File: src/rtl/cla_adder_pipe_if.sv
// Operand/result bus of cla_adder_pipe: valid/ready on both the operand and the result side.
interface cla_adder_pipe_if #(
   parameter int WIDTH = 24
);
   logic             i_valid;
   logic             o_ready;
   logic             i_sub;
   logic             i_carry;
   logic [WIDTH-1:0] i_data_a;
   logic [WIDTH-1:0] i_data_b;
   logic             o_valid;
   logic             i_ready;
   logic [WIDTH-1:0] o_sum;
   logic             o_carry;
   logic             o_overflow;

   modport slave (
      input  i_valid, i_sub, i_carry, i_data_a, i_data_b, i_ready,
      output o_ready, o_valid, o_sum, o_carry, o_overflow
   );

   modport master (
      output i_valid, i_sub, i_carry, i_data_a, i_data_b, i_ready,
      input  o_ready, o_valid, o_sum, o_carry, o_overflow
   );
endinterface

File: src/rtl/cla_adder_pipe.sv
// Pipelined carry-lookahead adder/subtractor: one SEG_W-bit segment per stage, built from
// 4-bit CLA groups joined by a group-level lookahead, with a single global advance enable.
module cla_adder_pipe #(
   parameter int WIDTH      = 24,
   parameter int NUM_STAGES = 2
) (
   input logic             i_clk,
   input logic             i_rst,
   cla_adder_pipe_if.slave bus
);
   localparam int SEG_W   = WIDTH / NUM_STAGES;
   localparam int NUM_GRP = SEG_W / 4;

   logic             w_adv;
   logic             r_outValid;
   logic             r_outCarry;
   logic             r_outOvf;
   logic [WIDTH-1:0] r_outSum;

   // Returns {carry-out, sum}; every carry is a sum of products back to cin, never a ripple.
   function automatic logic [SEG_W:0] claSegment(input logic [SEG_W-1:0] a,
                                                 input logic [SEG_W-1:0] b,
                                                 input logic             cin);
      logic [SEG_W-1:0]   p;
      logic [SEG_W-1:0]   g;
      logic [SEG_W-1:0]   s;
      logic [NUM_GRP-1:0] grpP;
      logic [NUM_GRP-1:0] grpG;
      logic [NUM_GRP:0]   grpC;
      logic               carry;
      logic               prod;
      p = a ^ b;
      g = a & b;
      s = '0;
      for (int k = 0; k < NUM_GRP; k++) begin
         grpP[k] = &p[4*k +: 4];
         grpG[k] = g[4*k+3] | (p[4*k+3] & g[4*k+2]) | (p[4*k+3] & p[4*k+2] & g[4*k+1])
                 | (p[4*k+3] & p[4*k+2] & p[4*k+1] & g[4*k]);
      end
      grpC[0] = cin;
      for (int k = 0; k < NUM_GRP; k++) begin
         carry = 1'b0;
         prod  = 1'b1;
         for (int j = k; j >= 0; j--) begin
            carry = carry | (prod & grpG[j]);
            prod  = prod & grpP[j];
         end
         grpC[k+1] = carry | (prod & cin);
      end
      for (int k = 0; k < NUM_GRP; k++) begin
         for (int i = 0; i < 4; i++) begin
            carry = 1'b0;
            prod  = 1'b1;
            for (int j = i - 1; j >= 0; j--) begin
               carry = carry | (prod & g[4*k+j]);
               prod  = prod & p[4*k+j];
            end
            s[4*k+i] = p[4*k+i] ^ (carry | (prod & grpC[k]));
         end
      end
      return {grpC[NUM_GRP], s};
   endfunction

   assign w_adv          = ~r_outValid | bus.i_ready;
   assign bus.o_ready    = w_adv;
   assign bus.o_valid    = r_outValid;
   assign bus.o_sum      = r_outSum;
   assign bus.o_carry    = r_outCarry;
   assign bus.o_overflow = r_outOvf;

   for (genvar k = 0; k < NUM_STAGES; k++) begin : gStage
      localparam int REM_W = WIDTH - k * SEG_W;

      logic [REM_W-1:0]         w_aRem;
      logic [REM_W-1:0]         w_bRem;
      logic                     w_cin;
      logic                     w_valid;
      logic [SEG_W:0]           w_seg;
      logic [(k+1)*SEG_W-1:0]   w_sumDone;

      assign w_seg = claSegment(w_aRem[SEG_W-1:0], w_bRem[SEG_W-1:0], w_cin);

      if (k == 0) begin : gIn
         assign w_aRem    = bus.i_data_a;
         assign w_bRem    = bus.i_sub ? ~bus.i_data_b : bus.i_data_b;
         assign w_cin     = bus.i_sub | bus.i_carry;
         assign w_valid   = bus.i_valid;
         assign w_sumDone = w_seg[SEG_W-1:0];
      end else begin : gMid
         assign w_aRem    = gStage[k-1].gFwd.r_aRem;
         assign w_bRem    = gStage[k-1].gFwd.r_bRem;
         assign w_cin     = gStage[k-1].gFwd.r_carry;
         assign w_valid   = gStage[k-1].gFwd.r_valid;
         assign w_sumDone = {w_seg[SEG_W-1:0], gStage[k-1].gFwd.r_sumDone};
      end

      if (k < NUM_STAGES - 1) begin : gFwd
         logic                     r_valid;
         logic                     r_carry;
         logic [REM_W-SEG_W-1:0]   r_aRem;
         logic [REM_W-SEG_W-1:0]   r_bRem;
         logic [(k+1)*SEG_W-1:0]   r_sumDone;

         // Upper operand bits travel on untouched; finished low sum bits are carried forward.
         always_ff @(posedge i_clk) begin
            if (i_rst) begin
               r_valid   <= 1'b0;
               r_carry   <= 1'b0;
               r_aRem    <= '0;
               r_bRem    <= '0;
               r_sumDone <= '0;
            end else if (w_adv) begin
               r_valid   <= w_valid;
               r_carry   <= w_seg[SEG_W];
               r_aRem    <= w_aRem[REM_W-1:SEG_W];
               r_bRem    <= w_bRem[REM_W-1:SEG_W];
               r_sumDone <= w_sumDone;
            end
         end
      end else begin : gOut
         logic w_ovf;

         assign w_ovf = (w_aRem[REM_W-1] == w_bRem[REM_W-1]) &&
                        (w_sumDone[WIDTH-1] != w_aRem[REM_W-1]);

         always_ff @(posedge i_clk) begin
            if (i_rst) begin
               r_outValid <= 1'b0;
               r_outCarry <= 1'b0;
               r_outOvf   <= 1'b0;
               r_outSum   <= '0;
            end else if (w_adv) begin
               r_outValid <= w_valid;
               r_outCarry <= w_seg[SEG_W];
               r_outOvf   <= w_ovf;
               r_outSum   <= w_sumDone;
            end
         end
      end
   end
endmodule

File: src/flat_wrapper.sv
// flat-port wrapper written by rule: the top's interface ports become plain ports
module cla_adder_pipe_flat 
#(
   parameter int WIDTH      = 24,
   parameter int NUM_STAGES = 2
)
  (i_clk, i_rst, bus_i_valid, bus_i_sub, bus_i_carry, bus_i_data_a, bus_i_data_b, bus_i_ready, bus_o_ready, bus_o_valid, bus_o_sum, bus_o_carry, bus_o_overflow);
  cla_adder_pipe_if #(.WIDTH(WIDTH)) bus_i ();
  input logic i_clk;
  input logic i_rst;
  input wire logic [$bits(bus_i.i_valid)-1:0] bus_i_valid;
  input wire logic [$bits(bus_i.i_sub)-1:0] bus_i_sub;
  input wire logic [$bits(bus_i.i_carry)-1:0] bus_i_carry;
  input wire logic [$bits(bus_i.i_data_a)-1:0] bus_i_data_a;
  input wire logic [$bits(bus_i.i_data_b)-1:0] bus_i_data_b;
  input wire logic [$bits(bus_i.i_ready)-1:0] bus_i_ready;
  output wire logic [$bits(bus_i.o_ready)-1:0] bus_o_ready;
  output wire logic [$bits(bus_i.o_valid)-1:0] bus_o_valid;
  output wire logic [$bits(bus_i.o_sum)-1:0] bus_o_sum;
  output wire logic [$bits(bus_i.o_carry)-1:0] bus_o_carry;
  output wire logic [$bits(bus_i.o_overflow)-1:0] bus_o_overflow;
  assign bus_i.i_valid = bus_i_valid;
  assign bus_i.i_sub = bus_i_sub;
  assign bus_i.i_carry = bus_i_carry;
  assign bus_i.i_data_a = bus_i_data_a;
  assign bus_i.i_data_b = bus_i_data_b;
  assign bus_i.i_ready = bus_i_ready;
  assign bus_o_ready = bus_i.o_ready;
  assign bus_o_valid = bus_i.o_valid;
  assign bus_o_sum = bus_i.o_sum;
  assign bus_o_carry = bus_i.o_carry;
  assign bus_o_overflow = bus_i.o_overflow;
  cla_adder_pipe #(.WIDTH(WIDTH), .NUM_STAGES(NUM_STAGES)) u_core (.i_clk(i_clk), .i_rst(i_rst), .bus(bus_i));
endmodule
File: config.mk
export PLATFORM = asap7
export DESIGN_NAME = cla_adder_pipe_flat
export DESIGN_NICKNAME = d
export VERILOG_FILES = /design/src/rtl/cla_adder_pipe_if.sv /design/src/rtl/cla_adder_pipe.sv /design/src/flat_wrapper.sv
export SDC_FILE = /design/constraint.sdc
export NUM_CORES = 1
export LEC_CHECK = 0
export BUFFER_PORTS_ARGS = -buffer_cell BUFx3_ASAP7_75t_R
export CAP_MARGIN = 10
export CORE_ASPECT_RATIO = 0.5
export CORE_MARGIN = 1
export CORE_UTILIZATION = 35
export CORNER = TC
export CTS_BUF_LIST = BUFx16f_ASAP7_75t_R
export CTS_CLUSTER_DIAMETER = 8
export DETAILED_ROUTE_END_ITERATION = 10
export PLACE_DENSITY = 0.64
export SETUP_SLACK_MARGIN = 10.0
export SYNTH_ARGS = -nofsm -noshare
export SYNTH_HDL_FRONTEND = slang
export SYNTH_SLANG_ARGS = --single-unit
File: constraint.sdc
# times in ps, capacitances in fF
create_clock -name i_clk -period 800 [get_ports i_clk]
set_clock_uncertainty 5 [all_clocks]
set_input_delay 120 -clock i_clk [delete_from_list [all_inputs] [get_ports i_clk]]
set_output_delay 120 -clock i_clk [all_outputs]
set_load 2 [all_outputs]
File: asap7_excerpts/config.mk
# Some lines of asap7/config.mk
# A value set with ?= is a default, which the design's own settings replace.
export DONT_USE_CELLS          = *x1p*_ASAP7* *xp*_ASAP7*
export DONT_USE_CELLS          += SDF* ICG*
export IO_PLACER_H             ?= M4
export IO_PLACER_V             ?= M5
export MIN_ROUTING_LAYER       ?= M2
export MIN_CLK_ROUTING_LAYER   ?= M4
export MAX_ROUTING_LAYER       ?= M7
File: asap7_excerpts/tech.lef
# Some lines of asap7/lef/asap7_tech_1x_201209.lef
LAYER M2
  TYPE ROUTING ;
  DIRECTION HORIZONTAL ;
  WIDTH 0.018 ;
  PITCH 0.045 0.036 ;
END M2
LAYER M3
  TYPE ROUTING ;
  DIRECTION VERTICAL ;
  PITCH 0.036 ;
  WIDTH 0.018 ;
END M3
LAYER M4
  TYPE ROUTING ;
  DIRECTION HORIZONTAL ;
  PITCH 0.048 ;
  WIDTH 0.024 ;
END M4
LAYER M5
  TYPE ROUTING ;
  DIRECTION VERTICAL ;
  PITCH 0.048 ;
  WIDTH 0.024 ;
END M5
LAYER M6
  TYPE ROUTING ;
  DIRECTION HORIZONTAL ;
  PITCH 0.064 ;
  WIDTH 0.032 ;
END M6
LAYER M7
  TYPE ROUTING ;
  DIRECTION VERTICAL ;
  PITCH 0.064 ;
  WIDTH 0.032 ;
  TYPE ROUTING ;
  DIRECTION VERTICAL ;
END M7
# Some lines of asap7/lef/asap7sc7p5t_28_R_1x_220121a.lef
SITE asap7sc7p5t
  CLASS CORE ;
  SIZE 0.054 BY 0.270 ;
END asap7sc7p5t
File: asap7_excerpts/setRC.tcl
# Some lines of asap7/setRC.tcl
# kohm/um and fF/um, for estimates until the routed wires are extracted.
set_layer_rc -layer M2 -resistance 4.62311E-02 -capacitance 1.84542E-01
set_layer_rc -layer M3 -resistance 3.63251E-02 -capacitance 1.53955E-01
set_layer_rc -layer M4 -resistance 2.03083E-02 -capacitance 1.89434E-01
set_layer_rc -layer M5 -resistance 1.93005E-02 -capacitance 1.71593E-01
set_layer_rc -layer M6 -resistance 1.18619E-02 -capacitance 1.76146E-01
set_layer_rc -layer M7 -resistance 1.25311E-02 -capacitance 1.47030E-01
set_wire_rc -signal -resistance 3.23151E-02 -capacitance 1.73323E-01
set_wire_rc -clock -resistance 5.13971E-02 -capacitance 1.44549E-01
File: asap7_excerpts/cells.lib
/* Excerpt of the cell library that the flow read, with its values unchanged. It holds, for a
   selection of cell families, the type with the most total area after synthesis of run 1. Some
   cells of the worst setup path after layout of run 1 are included. Delay tables are given for some
   arcs of that path, cut to the rows and columns near its slews and loads. Where several tables fit
   an arc's edges, the slowest sets its delay; tables that set no delay on this path are left out.
   Units and nominal conditions, the same in each file, are given once. Everything else is left out.
   */
/* asap7/lib/NLDM/asap7sc7p5t_AO_RVT_TT_nldm_211120.lib.gz */
library (asap7sc7p5t_AO_RVT_TT_nldm_211120) {
  delay_model : table_lookup;
  capacitive_load_unit (1,ff);
  leakage_power_unit : "1pW";
  time_unit : "1ps";
  voltage_unit : "1V";
  nom_temperature : 25;
  nom_voltage : 0.7;
  operating_conditions (PVT_0P7V_25C) {
    process : 1;
    temperature : 25;
    voltage : 0.7;
  }
  lu_table_template (delay_template_7x7_x1) {
    variable_1 : input_net_transition;
    variable_2 : total_output_net_capacitance;
  }
  cell (AO221x2_ASAP7_75t_R) {
    area : 0.16038;
    pin (Y) {
      direction : output;
      function : "(A1 * A2) + (B1 * B2) + (C)";
      max_capacitance : 92.16;
      timing () {
        related_pin : "A2";
        timing_sense : positive_unate;
        timing_type : combinational;
        when : "(A1 * B1 * !B2 * !C)";
        cell_fall (delay_template_7x7_x1) {
          index_1 ("5, 10, 20");
          index_2 ("1.44, 2.88");
          values ( \
            "35.9629, 40.1167", \
            "37.2838, 41.4479", \
            "39.5156, 43.6819" \
          );
        }
      }
    }
    pin (A1) {
      direction : input;
      capacitance : 0.47135;
    }
    pin (A2) {
      direction : input;
      capacitance : 0.437134;
    }
    pin (B1) {
      direction : input;
      capacitance : 0.517559;
    }
    pin (B2) {
      direction : input;
      capacitance : 0.484716;
    }
    pin (C) {
      direction : input;
      capacitance : 0.481283;
    }
  }
}
/* asap7/lib/NLDM/asap7sc7p5t_OA_RVT_TT_nldm_211120.lib.gz */
library (asap7sc7p5t_OA_RVT_TT_nldm_211120) {
  lu_table_template (delay_template_7x7_x1) {
    variable_1 : input_net_transition;
    variable_2 : total_output_net_capacitance;
  }
  cell (OA211x2_ASAP7_75t_R) {
    area : 0.11664;
    leakage_power () {
      value : 158.446;
    }
    pin (Y) {
      direction : output;
      function : "(A1 * B * C) + (A2 * B * C)";
      max_capacitance : 92.16;
      timing () {
        related_pin : "B";
        timing_sense : positive_unate;
        timing_type : combinational;
        when : "(A1 * A2 * C)";
        cell_fall (delay_template_7x7_x1) {
          index_1 ("20, 40");
          index_2 ("1.44, 2.88");
          values ( \
            "40.1358, 44.159", \
            "47.7278, 51.6978" \
          );
        }
      }
    }
    pin (A1) {
      direction : input;
      capacitance : 0.488092;
    }
    pin (A2) {
      direction : input;
      capacitance : 0.516908;
    }
    pin (B) {
      direction : input;
      capacitance : 0.393812;
    }
    pin (C) {
      direction : input;
      capacitance : 0.404454;
    }
  }
}
/* asap7/lib/NLDM/asap7sc7p5t_SEQ_RVT_TT_nldm_220123.lib */
library (asap7sc7p5t_SEQ_RVT_TT_nldm_220123) {
  cell (DFFHQNx1_ASAP7_75t_R) {
    area : 0.2916;
    leakage_power () {
      value : 229.737;
    }
    pin (QN) {
      direction : output;
      function : "IQN";
      max_capacitance : 46.08;
    }
    pin (CLK) {
      direction : input;
      capacitance : 0.474736;
    }
    pin (D) {
      direction : input;
      capacitance : 0.558822;
    }
    ff (IQN,IQNN) {
      clocked_on : "CLK";
      next_state : "!D";
    }
  }
}
/* asap7/lib/NLDM/asap7sc7p5t_SIMPLE_RVT_TT_nldm_211120.lib.gz */
library (asap7sc7p5t_SIMPLE_RVT_TT_nldm_211120) {
  lu_table_template (delay_template_7x7_x1) {
    variable_1 : input_net_transition;
    variable_2 : total_output_net_capacitance;
  }
  cell (AND2x2_ASAP7_75t_R) {
    area : 0.08748;
    pin (Y) {
      direction : output;
      function : "(A * B)";
      max_capacitance : 92.16;
      timing () {
        related_pin : "B";
        timing_sense : positive_unate;
        timing_type : combinational;
        cell_rise (delay_template_7x7_x1) {
          index_1 ("5, 10, 20");
          index_2 ("1.44, 2.88");
          values ( \
            "19.3874, 22.9997", \
            "21.042, 24.6474", \
            "24.0901, 27.6689" \
          );
        }
      }
    }
    pin (A) {
      direction : input;
      capacitance : 0.483326;
    }
    pin (B) {
      direction : input;
      capacitance : 0.526322;
    }
  }
  cell (FAx1_ASAP7_75t_R) {
    area : 0.20412;
    pin (CON) {
      direction : output;
      function : "(!A * !B) + (!A * !CI) + (!B * !CI)";
      max_capacitance : 46.08;
      timing () {
        related_pin : "B";
        timing_sense : negative_unate;
        timing_type : combinational;
        when : "(!A * CI)";
        cell_rise (delay_template_7x7_x1) {
          index_1 ("10, 20, 40");
          index_2 ("0.72, 1.44, 2.88");
          values ( \
            "22.0323, 27.8644, 39.2851", \
            "25.1712, 31.0582, 42.4856", \
            "31.3969, 37.3889, 48.8179" \
          );
        }
      }
    }
    pin (SN) {
      direction : output;
      function : "(A * B * !CI) + (A * !B * CI) + (!A * B * CI) + (!A * !B * !CI)";
      max_capacitance : 46.08;
    }
    pin (A) {
      direction : input;
      capacitance : 1.82696;
    }
    pin (B) {
      direction : input;
      capacitance : 1.99671;
    }
    pin (CI) {
      direction : input;
      capacitance : 1.49446;
    }
  }
  cell (XOR2x2_ASAP7_75t_R) {
    area : 0.16038;
    leakage_power () {
      value : 239.295;
    }
    pin (Y) {
      direction : output;
      function : "(A * !B) + (!A * B)";
      max_capacitance : 92.16;
    }
    pin (A) {
      direction : input;
      capacitance : 0.920837;
    }
    pin (B) {
      direction : input;
      capacitance : 0.972031;
    }
  }
}
# Word level (Yosys, flattened, before mapping)
# Index checks and enable logic that the tools add are counted.
# W data, S select, Z words.
dict set report totals {
  output_inout_bits 28
  register_bits 65
  input_bits 54
  wordCells 219
}
dict set report op_classes {
  mux 1
  n_eq_ne 2
  n_reduce_logical 7
  n_bitwise 200
}
# operator count
set ops {}
lappend ops {{$and A1 B1 Y1} 102}
lappend ops {{$or A1 B1 Y1} 68}
lappend ops {{$and A12 B12 Y12} 2}
lappend ops {{$mux W24} 1}
lappend ops {{$not A24 Y24} 1}
lappend ops {{$reduce_and A4 Y1} 6}
lappend ops {{$xor A1 B1 Y1} 24}
lappend ops {{$xor A12 B12 Y12} 2}
lappend ops {{$eq A1 B1 Y1} 1}
lappend ops {{$logic_and A1 B1 Y1} 1}
lappend ops {{$ne A1 B1 Y1} 1}
lappend ops {{$not A1 Y1} 1}

# Longest topological paths before layout
# Gate-level depths: netlist of run 1.
dict set report logic_depth {
  ltp_word 13
  ltp_mapped 12
  mapped_depth_nobuf 11
}

# Worst setup path after synthesis of run 1
# No wires, ideal clock.
dict set report synth_timing {
  path_type {input to register}
  start {in bus_i_data_b[0]}
  end {reg u_core.gStage[0].gFwd.r_sumDone[9]}
  t_required_ps 777.9
  cell_stages 12
  setup_time_ps 17.1
  path_slack_ps 356.6
  arrival_time_ps 421.2
  path_cell_list {MAJx2 -> AO21x1 -> OA211x2 -> OA21x2 -> OA21x2 -> OA21x2 -> BUFx6f -> FAx1 -> XOR2x2 -> XNOR2x2 -> AO21x1 -> AND2x2}
}
dict set report synth_via {
  elab_chain_len 11
}
# item line_no
set synth_rtl {}
lappend synth_rtl {{start: declaration} flat_wrapper.sv:15} ;# input wire logic [$bits(bus_i.i_data_b)-1:0] bus_i_data_b;
lappend synth_rtl {{$not A24 Y24} cla_adder_pipe.sv:85} ;# assign w_bRem = bus.i_sub ? ~bus.i_data_b : bus.i_data_b;
lappend synth_rtl {{$mux W24 (*)} cla_adder_pipe.sv:85}
lappend synth_rtl {{$and A12 B12 Y12} cla_adder_pipe.sv:33} ;# g = a & b;
lappend synth_rtl {{$and A1 B1 Y1} cla_adder_pipe.sv:38} ;# | (p[4*k+3] & p[4*k+2] & p[4*k+1] & g[4*k]);
lappend synth_rtl {{$or A1 B1 Y1} cla_adder_pipe.sv:38}
lappend synth_rtl {{$and A1 B1 Y1} cla_adder_pipe.sv:45} ;# carry = carry | (prod & grpG[j]);
lappend synth_rtl {{$or A1 B1 Y1} cla_adder_pipe.sv:45}
lappend synth_rtl {{$or A1 B1 Y1 (*)} cla_adder_pipe.sv:48} ;# grpC[k+1] = carry | (prod & cin);
lappend synth_rtl {{$and A1 B1 Y1 (*)} cla_adder_pipe.sv:58} ;# s[4*k+i] = p[4*k+i] ^ (carry | (prod & grpC[k]));
lappend synth_rtl {{$or A1 B1 Y1 (*)} cla_adder_pipe.sv:58}
lappend synth_rtl {{$xor A1 B1 Y1 (*)} cla_adder_pipe.sv:58}
lappend synth_rtl {{end signal: assignment} cla_adder_pipe.sv:117} ;# r_sumDone <= w_sumDone;
lappend synth_rtl {{end: declaration} cla_adder_pipe.sv:102} ;# logic [(k+1)*SEG_W-1:0] r_sumDone;
# Every way passes the cells marked *; elsewhere a longest branch is shown, timed or not.
# A chain may end at the register's enable or synchronous reset.

# Worst setup path after layout of run 1
dict set report layout_timing {
  start {in bus_i_sub}
  end {reg u_core.gStage[0].gFwd.r_sumDone[9]}
}
dict set report layout_via {
  elab_chain_len 12
}
# item line_no
set layout_rtl {}
lappend layout_rtl {{start: declaration} flat_wrapper.sv:12} ;# input wire logic [$bits(bus_i.i_sub)-1:0] bus_i_sub;
lappend layout_rtl {{$mux W24} cla_adder_pipe.sv:85}
lappend layout_rtl {{$xor A12 B12 Y12 / $and A12 B12 Y12 (equally long branches)} {cla_adder_pipe.sv:32, cla_adder_pipe.sv:33}}
lappend layout_rtl {{$and A1 B1 Y1 (on tied branches)} {cla_adder_pipe.sv:37, cla_adder_pipe.sv:38}}
lappend layout_rtl {{$or A1 B1 Y1, or another cell as far along} cla_adder_pipe.sv:37} ;# grpG[k] = g[4*k+3] | (p[4*k+3] & g[4*k+2]) | (p[4*k+3] & p[4*k+2] & g[4*k+1])
lappend layout_rtl {{$or A1 B1 Y1 / $and A1 B1 Y1 (equally long branches)} {cla_adder_pipe.sv:37, cla_adder_pipe.sv:38}}
lappend layout_rtl {{$or A1 B1 Y1} cla_adder_pipe.sv:38}
lappend layout_rtl {{$and A1 B1 Y1} cla_adder_pipe.sv:45}
lappend layout_rtl {{$or A1 B1 Y1} cla_adder_pipe.sv:45}
lappend layout_rtl {{$or A1 B1 Y1} cla_adder_pipe.sv:48}
lappend layout_rtl {{$and A1 B1 Y1} cla_adder_pipe.sv:58}
lappend layout_rtl {{$or A1 B1 Y1} cla_adder_pipe.sv:58}
lappend layout_rtl {{$xor A1 B1 Y1 (*)} cla_adder_pipe.sv:58}
# Marks and branches as above.

# Cells and area after synthesis of run 1, for the excerpt's cell types
# cell_type count total_area_um2
set synth_cells_by_type {}
lappend synth_cells_by_type {DFFHQNx1 65 18.954}
lappend synth_cells_by_type {OA211x2 60 6.998}
lappend synth_cells_by_type {XOR2x2 30 4.811}
lappend synth_cells_by_type {FAx1 9 1.837}
lappend synth_cells_by_type {AND2x2 13 1.137}
lappend synth_cells_by_type {AO221x2 1 0.160}
lappend synth_cells_by_type {{types not in the excerpt (25)} 260 24.217}
lappend synth_cells_by_type {total 438 58.116}

# Cell delays on the worst setup path of the routed design of run 1
# Loads are pin plus wire capacitance. Wire resistance can move a delay away from a plain table lookup.
dict set report layout_path_start {
  path_type {input to register}
  input_arrival_ps 120.0
}
# cell_type arc edge_in_out wire_delay_in_ps input_transition_ps fanout output_load_fF arc_delay_ps
set layout_path_arcs {}
lappend layout_path_arcs {BUFx3 {A -> Y} {rise -> rise} 0.0 0.1 33 31.97 50.7}
lappend layout_path_arcs {INVx2 {A -> Y} {rise -> fall} 4.4 107.6 7 4.21 30.3}
lappend layout_path_arcs {OA211x2 {B -> Y} {fall -> fall} 0.4 37.9 1 0.65 44.7}
lappend layout_path_arcs {AO21x1 {B -> Y} {fall -> fall} 0.1 12.7 1 0.53 21.9}
lappend layout_path_arcs {AO221x2 {A2 -> Y} {fall -> fall} 0.0 10.6 4 2.77 41.2}
lappend layout_path_arcs {OR2x2 {A -> Y} {fall -> fall} 0.2 19.4 1 0.62 25.2}
lappend layout_path_arcs {OA21x2 {A2 -> Y} {fall -> fall} 0.0 8.3 4 4.96 32.0}
lappend layout_path_arcs {FAx1 {B -> CON} {fall -> rise} 0.4 24.2 1 1.06 29.2}
lappend layout_path_arcs {XOR2x2 {B -> Y} {rise -> fall} 0.1 39.5 1 0.92 32.0}
lappend layout_path_arcs {XNOR2x2 {B -> Y} {fall -> rise} 0.1 10.1 1 0.62 27.9}
lappend layout_path_arcs {AO21x1 {A2 -> Y} {rise -> rise} 0.0 9.0 1 0.54 17.2}
lappend layout_path_arcs {AND2x2 {B -> Y} {rise -> rise} 0.0 12.9 1 0.61 19.8}
dict set report layout_path_end {
  arrival_time_ps 498.1
  t_required_ps 826.1
  path_slack_ps 328.0
}

==> results of run 1 <==
-- final cells by class --
cell class / count / area [um2]
tap: 66 / 1.925
sequential: 65 / 18.95
inverter: 57 / 2.522
multi-input combinational: 292 / 34.74
clock inverter: 7 / 0.3791
timing repair buffer: 84 / 7.348
fill: 798 / 92.90
clock buffer: 9 / 2.887
-- synthesized netlist by cell type --
library cell	number
BUFx2_ASAP7_75t_R	22
OA21x2_ASAP7_75t_R	9
BUFx6f_ASAP7_75t_R	2
DFFHQNx1_ASAP7_75t_R	65
AOI211x1_ASAP7_75t_R	2
OA22x2_ASAP7_75t_R	3
NAND2x1_ASAP7_75t_R	49
INVx2_ASAP7_75t_R	2
MAJx2_ASAP7_75t_R	9
OA31x2_ASAP7_75t_R	1
OAI21x1_ASAP7_75t_R	1
OR3x1_ASAP7_75t_R	9
AO211x2_ASAP7_75t_R	1
AND5x2_ASAP7_75t_R	1
AND3x1_ASAP7_75t_R	6
AO221x2_ASAP7_75t_R	1
AOI21x1_ASAP7_75t_R	8
AND4x1_ASAP7_75t_R	5
FAx1_ASAP7_75t_R	9
OA211x2_ASAP7_75t_R	60
AO22x1_ASAP7_75t_R	3
XOR2x2_ASAP7_75t_R	30
OR2x2_ASAP7_75t_R	13
AND2x2_ASAP7_75t_R	13
INVx1_ASAP7_75t_R	55
OAI22x1_ASAP7_75t_R	1
AO21x1_ASAP7_75t_R	17
XNOR2x2_ASAP7_75t_R	27
AO221x1_ASAP7_75t_R	3
NOR2x1_ASAP7_75t_R	10
AOI221x1_ASAP7_75t_R	1
-- logic make-up (layout without fill, tap and decap cells) --
family | Yosys count | after routing
flops | 65 | 65
xor+xnor | 57 | 57
buf+inv | 81 | 157
fa+ha+maj | 18 | 18
compound gates | 111 | 111
simple gates | 106 | 106
-- flip-flops by register name, indices dropped and copies added (netlist names), 12 cells and up --
name	cells
u_core.gStage.gFwd.r_bRem	12
u_core.bus.o_sum	24
u_core.gStage.gFwd.r_aRem	12
u_core.gStage.gFwd.r_sumDone	12
-- metrics by stage --
step / setup WS, ps / total power [mW] / area [um2] / hold WS, ps / utilization (%)
final: 328.0 / 0.3347 / 68.76 / 49.90 / 42.53
after detailed placement: 275.1 / 0.2162 / 65.49 / 50.09 / 40.51
after floorplan: 356.6 / 0.1961 / 58.12 / 48.09 / -
after CTS: 328.3 / 0.3374 / 68.76 / 50.48 / 42.53
after global placement: 277.0 / 0.2158 / 65.49 / 49.66 / 40.51
after global routing: 312.0 / 0.3449 / 68.76 / 52.29 / 42.53
-- worst paths after layout --
| path | cells after the start | slack [ps] | end | startpoint |
|---|---|---|---|---|
| worst max-delay path | 12 | 328 | u_core.gStage[0].gFwd.r_sumDone[9]$_SDFFE_PP0P_ | bus_i_sub |
| worst min-delay path | 1 | 50 | u_core.bus.o_valid$_SDFFE_PP0P_ | u_core.gStage[0].gFwd.r_valid$_SDFFE_PP0P_ |
| worst max register to register | 9 | 424 | u_core.bus.o_sum[23]$_SDFFE_PP0P_ | u_core.gStage[0].gFwd.r_bRem[5]$_SDFFE_PP0P_ |
| worst min register to register | 1 | 50 | u_core.bus.o_valid$_SDFFE_PP0P_ | u_core.gStage[0].gFwd.r_valid$_SDFFE_PP0P_ |
-- report_power, final --
group	switching, mW	internal, mW	total (mW)
clock	0.0425	0.0787	0.121
sequential	0.00856	0.114	0.122
combinational	0.0369	0.0543	0.0913
-- metal layers --
layer,global-route usage (%),up-vias
M7,0,-
M4,1.974,67
M6,0,0
M5,2.255,0
M2,12.47,2056
M1,-,1589
M3,10.65,151
==> impl_metrics.prom, run 1 <==
# TYPE chip_impl_metric gauge
chip_impl_info{name="run_status",value="complete, no violations"} 1
chip_impl_metric{name="maxCapViolations",unit=""} 0
chip_impl_metric{name="insertedDiodeCount",unit=""} 0
chip_impl_info{name="yosys-top-cells-area",value="DFFHQNx1_ASAP7_75t_R 33%, OA211x2_ASAP7_75t_R 12%, XOR2x2_ASAP7_75t_R 8.3%"} 1
chip_impl_metric{name="total_clock_buffers_created_by_cts",unit=""} 9
chip_impl_metric{name="num_io_pins",unit=""} 82
chip_impl_metric{name="synth.cell_area",unit="um2"} 58.12
chip_impl_info{name="critical_path_class",value="input port to register"} 1
chip_impl_metric{name="firstDrtPassIters",unit=""} 4
chip_impl_metric{name="iteration_0_drc_count_of_the_detailed_router",unit=""} 89
chip_impl_metric{name="globalplace.congestion",unit=""} 0.5153
chip_impl_metric{name="global_route.usage.total",unit="%"} 5.593
chip_impl_metric{name="timing.final.max_slew_violations",unit=""} 0
chip_impl_info{name="critical_path.top_delay_family",value="compound AO/OA/AOI/OAI gates"} 1
chip_impl_metric{name="die_w",unit="um"} 20.22
chip_impl_metric{name="adder_cell_share_of_the_synthesized_area",unit="%"} 5.193
chip_impl_metric{name="m4RoutedLength",unit="um"} 69
chip_impl_metric{name="report.final.hold_viol_count",unit=""} 0
chip_impl_metric{name="post-cts-setup-buffer-count",unit=""} 0
chip_impl_metric{name="crit_arrival",unit="ps"} 498
chip_impl_metric{name="via_count_of_the_first_global_routing_pass",unit=""} 3666
chip_impl_metric{name="path_max_fanout",unit=""} 33
chip_impl_metric{name="detail_route.wirelength.m2",unit="um"} 419
chip_impl_metric{name="cts-hold-fix-buffers",unit=""} 0
chip_impl_metric{name="stdcell_count",unit=""} 580
chip_impl_metric{name="coreArea",unit="um2"} 161.7
chip_impl_info{name="synth_comb_area_leader",value="compound AO/OA/AOI/OAI gates"} 1
chip_impl_metric{name="clk-insertion-delay-late",unit="ps"} 46
chip_impl_info{name="layout.cells.most_common",value="BUFx3_ASAP7_75t_R"} 1
chip_impl_info{name="critical_path.most_common_cell",value="AO21x1_ASAP7_75t_R"} 1
chip_impl_metric{name="area_growth_syn_to_layout",unit="%"} 18.31
chip_impl_metric{name="synth_sequential_area_ratio",unit="%"} 32.61
chip_impl_metric{name="syn-mean-instance-area",unit="um2"} 0.1327
chip_impl_metric{name="yosysTopAreaCellShare",unit="%"} 32.61
chip_impl_metric{name="die-area",unit="um2"} 224.7
chip_impl_metric{name="start_util",unit="%"} 35.95
chip_impl_metric{name="critical_path.n_buffers_inverters",unit=""} 2
chip_impl_metric{name="fmax",unit="GHz"} 2.119
chip_impl_metric{name="synth_simple_gate_area_share",unit="%"} 16.43
chip_impl_metric{name="m3WireLength",unit="um"} 465
chip_impl_metric{name="place.detailed.instances",unit=""} 564
chip_impl_metric{name="power.ir.vdd_worst",unit="uV"} 1509
chip_impl_info{name="layout_common_cells",value="84 x BUFx3_ASAP7_75t_R, 65 x DFFHQNx1_ASAP7_75t_R, 60 x OA211x2_ASAP7_75t_R"} 1
chip_impl_info{name="top_layer",value="M5"} 1
chip_impl_metric{name="netlist_instances",unit=""} 438
chip_impl_metric{name="timing.final.setup_violations",unit=""} 0
chip_impl_metric{name="cts.htree.levels",unit=""} 3
chip_impl_metric{name="portBuffers",unit=""} 81
chip_impl_metric{name="fin_crit_sh",unit="%"} 58.99
chip_impl_metric{name="detail_route.vias_per_cell",unit=""} 6.660
chip_impl_metric{name="timing.critical_path.slowest_cell_delay",unit="ps"} 51
chip_impl_metric{name="final_layout_size_suffix_gt1_share",unit="%"} 52.14
chip_impl_metric{name="finalWirelength",unit="um"} 1008
chip_impl_metric{name="slew_headroom",unit="%"} 30.08
chip_impl_metric{name="drc",unit=""} 0
chip_impl_metric{name="die_h",unit="um"} 11.11
chip_impl_metric{name="synth-seq-cells",unit=""} 65
chip_impl_metric{name="power-per-cell-area",unit="nW/um2"} 4868
chip_impl_metric{name="wire_length_of_the_first_global_routing_pass",unit="um"} 1654
chip_impl_info{name="crit_path_cell_trace",value="BUFx3 > INVx2 > OA211x2 > AO21x1 > AO221x2 > OR2x2 > OA21x2 > FAx1 > XOR2x2 > XNOR2x2 > AO21x1 > AND2x2"} 1
chip_impl_metric{name="parity_gate_share_of_the_synthesized_area_counting_xor_and_xnor_cells",unit="%"} 15.73
chip_impl_metric{name="grt_start_max_net_pins",unit=""} 75
chip_impl_info{name="hold_path.class",value="register to register"} 1
chip_impl_metric{name="total_vias_in_the_final_route",unit=""} 3863
chip_impl_metric{name="cts_resized",unit=""} 0
chip_impl_metric{name="clkSlewWorstSetupHoldPaths",unit="ps"} 10
chip_impl_metric{name="synth-compound-area-share",unit="%"} 22.43
chip_impl_metric{name="postSynthNetCount",unit=""} 501
chip_impl_info{name="tritoncts",value="built"} 1
chip_impl_info{name="worst_setup_path_end_kind",value="register"} 1
chip_impl_metric{name="worst_slew_pin_slew",unit="ps"} 223.8
chip_impl_metric{name="grt_remaining_overflow",unit=""} 0
chip_impl_metric{name="rows",unit=""} 33
chip_impl_metric{name="critPathRequiredTime",unit="ps"} 826
chip_impl_metric{name="setup_tns",unit="ps"} 0
chip_impl_metric{name="power_leakage",unit="nW"} 59.39
chip_impl_metric{name="post_dp_hpwl",unit="um"} 731.9
chip_impl_info{name="setup.worst_path.start_class",value="input port"} 1
chip_impl_metric{name="clock_path_buffers",unit=""} 2
chip_impl_metric{name="ys_types",unit=""} 31
chip_impl_metric{name="period_needed",unit="ps"} 472.0
chip_impl_metric{name="clkSinkCount",unit=""} 65
chip_impl_metric{name="ys_warn_count",unit=""} 1
chip_impl_metric{name="layout.nets",unit=""} 572
chip_impl_info{name="unrepaired_setup_endpoints_after_global_routing",value="false"} 1
chip_impl_info{name="synth_area_leader_cell",value="DFFHQNx1_ASAP7_75t_R"} 1
chip_impl_info{name="critPathSlowestCell",value="BUFx3_ASAP7_75t_R"} 1
chip_impl_metric{name="drt.antenna.violating_nets",unit=""} 0
chip_impl_metric{name="wire_per_inst",unit="um"} 1.738
chip_impl_info{name="clk_root_buffer_cell",value="BUFx16f_ASAP7_75t_R"} 1
No activity file was read; power rests on OpenSTA's default activity.
==> inputs of run 2 (changes only) <==
- clock period: 800 -> 490 ps (I/O delays scaled with it)
==> run 2 against run 1 <==
Compared with the run above:
- final area rose by 0.66%
- global-route usage rose by 0.12 points
- sequential cell count did not move
- worst hold slack got worse by 14 ps
- largest cell class unchanged
- combinational power rose by 64%
- highest routed layer unchanged
==> impl_metrics.prom, run 2 (synthesis gave the netlist of run 1 again) <==
# TYPE chip_impl_metric gauge
chip_impl_metric{name="swShare",unit="%"} 26.15
chip_impl_info{name="layout_common_cells",value="84 x BUFx3_ASAP7_75t_R, 65 x DFFHQNx1_ASAP7_75t_R, 60 x OA211x2_ASAP7_75t_R"} 1
chip_impl_info{name="hold_path_startpoint",value="i_rst"} 1
chip_impl_metric{name="setup_tns",unit="ps"} 0
chip_impl_info{name="critical_path.reg2reg.startpoint",value="u_core.gStage[0].gFwd.r_aRem[5]$_SDFFE_PP0P_"} 1
chip_impl_metric{name="ff_latch_area",unit="um2"} 18.95
chip_impl_info{name="worst_r2r_endpoint",value="u_core.bus.o_sum[23]$_SDFFE_PP0P_"} 1
chip_impl_metric{name="timing.final.max_slew_violations",unit=""} 0
chip_impl_metric{name="global_route.usage.total",unit="%"} 5.714
chip_impl_metric{name="switching_power",unit="uW"} 147.6
chip_impl_metric{name="power-per-cell-area",unit="nW/um2"} 8155
chip_impl_metric{name="final_layout_size_suffix_gt1_share",unit="%"} 52.62
chip_impl_info{name="timing.hold.worst_endpoint",value="u_core.bus.o_valid$_SDFFE_PP0P_"} 1
chip_impl_metric{name="largest_register_ff_count",unit=""} 24
chip_impl_metric{name="iteration_0_drc_count_of_the_detailed_router",unit=""} 83
chip_impl_metric{name="post_dp_hpwl",unit="um"} 752.1
chip_impl_metric{name="wire_length_of_the_first_global_routing_pass",unit="um"} 1672
chip_impl_info{name="critical_path_class",value="input port to register"} 1
chip_impl_metric{name="die-area",unit="um2"} 224.7
chip_impl_metric{name="drc",unit=""} 0
chip_impl_metric{name="cts_resized",unit=""} 0
chip_impl_metric{name="grt_start_max_net_pins",unit=""} 75
chip_impl_metric{name="power.ir.vdd_worst",unit="uV"} 3030
chip_impl_metric{name="start_util",unit="%"} 35.95
chip_impl_metric{name="cts-hold-fix-buffers",unit=""} 0
chip_impl_metric{name="fin_crit_sh",unit="%"} 80.07
chip_impl_metric{name="area_used_by_multi_input_combinational_logic",unit="um2"} 34.74
chip_impl_metric{name="via_count_of_the_first_global_routing_pass",unit=""} 3761
chip_impl_metric{name="seqPwrFrac",unit="%"} 35.3
chip_impl_metric{name="period_needed",unit="ps"} 392.3
chip_impl_metric{name="detailedPlace.worstSlack",unit="ps"} 47.34
chip_impl_metric{name="drt.antenna.violating_nets",unit=""} 0
chip_impl_metric{name="regToRegSetupSlack",unit="ps"} 111
chip_impl_metric{name="wire_per_inst",unit="um"} 1.742
chip_impl_metric{name="fmax",unit="GHz"} 2.549
chip_impl_info{name="setup.worst_path.start_class",value="input port"} 1
chip_impl_metric{name="num_io_pins",unit=""} 82
chip_impl_metric{name="worst_slew_pin_slew",unit="ps"} 205.4
chip_impl_metric{name="cts.htree.levels",unit=""} 3
chip_impl_metric{name="maxCapViolations",unit=""} 0
chip_impl_metric{name="portBuffers",unit=""} 81
chip_impl_metric{name="area_growth_syn_to_layout",unit="%"} 19.09
chip_impl_info{name="tritoncts",value="built"} 1
chip_impl_metric{name="finalWirelength",unit="um"} 1012
chip_impl_metric{name="path_max_fanout",unit=""} 17
chip_impl_metric{name="power_leakage",unit="nW"} 60.13
chip_impl_metric{name="r2r.worst_path.cells",unit=""} 9
chip_impl_metric{name="clk-insertion-delay-late",unit="ps"} 46
chip_impl_info{name="unrepaired_setup_endpoints_after_global_routing",value="false"} 1
chip_impl_metric{name="combinationalPowerShare",unit="%"} 26.5
chip_impl_info{name="clk_root_buffer_cell",value="BUFx16f_ASAP7_75t_R"} 1
chip_impl_metric{name="insertedDiodeCount",unit=""} 0
chip_impl_info{name="layout.cells.most_common",value="BUFx3_ASAP7_75t_R"} 1
chip_impl_metric{name="grt_remaining_overflow",unit=""} 0
chip_impl_metric{name="firstDrtPassIters",unit=""} 3
chip_impl_metric{name="report.final.hold_viol_count",unit=""} 0
chip_impl_info{name="run_status",value="complete, no violations"} 1
chip_impl_metric{name="total_vias_in_the_final_route",unit=""} 3885
chip_impl_metric{name="clock_path_buffers",unit=""} 2
chip_impl_metric{name="internal_power",unit="uW"} 416.8
chip_impl_metric{name="post-cts-setup-buffer-count",unit=""} 0
chip_impl_info{name="hold_path.class",value="input port to register"} 1
chip_impl_metric{name="crit_arrival",unit="ps"} 419
chip_impl_metric{name="timing.hold.worst_path_depth",unit=""} 2
chip_impl_metric{name="layout.nets",unit=""} 573
chip_impl_metric{name="slew_headroom",unit="%"} 35.82
chip_impl_metric{name="die_h",unit="um"} 11.11
chip_impl_metric{name="detail_route.vias_per_cell",unit=""} 6.687
chip_impl_metric{name="total_clock_buffers_created_by_cts",unit=""} 9
chip_impl_metric{name="clkSinkCount",unit=""} 65
chip_impl_metric{name="timing.final.setup_violations",unit=""} 0
chip_impl_metric{name="critPathRequiredTime",unit="ps"} 516
chip_impl_info{name="worst_setup_path_end_kind",value="register"} 1
chip_impl_metric{name="die_w",unit="um"} 20.22
chip_impl_metric{name="rows",unit=""} 33
chip_impl_metric{name="final_critical_path_setup_slack",unit="ps"} 97.66
chip_impl_metric{name="clkSlewWorstSetupHoldPaths",unit="ps"} 10
chip_impl_metric{name="globalplace.congestion",unit=""} 0.5395
chip_impl_metric{name="n_fill_cell",unit=""} 796
chip_impl_metric{name="coreArea",unit="um2"} 161.7
chip_impl_metric{name="p_clk_share",unit="%"} 38.2
==> run 2: cell types whose count changed in the layout (fill, tap and decap cells not counted) <==
cell	before	now
INVx1_ASAP7_75t_R	57	55
INVx3_ASAP7_75t_R	0	1
BUFx6f_ASAP7_75t_R	0	1
BUFx16f_ASAP7_75t_R	9	10
==> run 2: critical path, cell delays in order <==
cell,delay (ps)
BUFx3_ASAP7_75t_R,31
INVx2_ASAP7_75t_R,23
OA211x2_ASAP7_75t_R,41
AO21x1_ASAP7_75t_R,22
AO221x2_ASAP7_75t_R,41
OR2x2_ASAP7_75t_R,25
OA21x2_ASAP7_75t_R,32
FAx1_ASAP7_75t_R,29
XOR2x2_ASAP7_75t_R,32
XNOR2x2_ASAP7_75t_R,28
AO21x1_ASAP7_75t_R,17
AND2x2_ASAP7_75t_R,20
==> run 2: worst max path at each step <==
stage                                                      end  cells past startpoint       startpoint  slack [ps]
2_1_floorplan  u_core.gStage[0].gFwd.r_sumDone[9]$_SDFFE_PP0P_                     12  bus_i_data_b[0]          93
3_3_place_gp   u_core.gStage[0].gFwd.r_sumDone[9]$_SDFFE_PP0P_                     12        bus_i_sub          51
3_5_place_dp   u_core.gStage[0].gFwd.r_sumDone[9]$_SDFFE_PP0P_                     12        bus_i_sub          47
4_1_cts        u_core.gStage[0].gFwd.r_sumDone[9]$_SDFFE_PP0P_                     12        bus_i_sub          98
5_1_grt        u_core.gStage[0].gFwd.r_sumDone[9]$_SDFFE_PP0P_                     12        bus_i_sub          91
6_report       u_core.gStage[0].gFwd.r_sumDone[9]$_SDFFE_PP0P_                     12        bus_i_sub          98
==> run 2: metrics by stage <==
stage | instances | power [mW] | hold WS, ps | cell area [um2] | util (%)
floorplan | 438 | 0.3202 | 48.09 | 58.12 | -
global placement | 565 | 0.3525 | 49.58 | 65.64 | 40.60
detailed placement | 565 | 0.3533 | 50.39 | 65.64 | 40.60
CTS | 581 | 0.5685 | 36.41 | 69.21 | 42.81
global route | 581 | 0.5811 | 36.76 | 69.21 | 42.81
finish | 581 | 0.5644 | 36.39 | 69.21 | 42.81
==> run 2: layer usage <==
layer / global-route usage, % / routed length [um]
M2: 12.55 / 421
M3: 11.04 / 469
M4: 2.008 / 63
M5: 2.349 / 58
M6: 0 / 0
M7: 0 / 0
==> run 2: area by class of cell <==
cell class	count	area share [%]
multi-input combinational	292	50.20
sequential	65	27.39
timing repair buffer	85	10.83
clock buffer	10	4.635
inverter	57	3.644
tap	66	2.781
clock inverter	6	0.5266
==> run 2: power groups by stage <==
stage          registers, mW  logic [mW]  clock network, mW
2_1_floorplan          0.202       0.119                  0
3_3_place_gp           0.203       0.150                  0
3_5_place_dp           0.203       0.150                  0
4_1_cts                0.200       0.151              0.218
5_1_grt                0.201       0.157              0.224
6_report               0.199       0.150              0.216
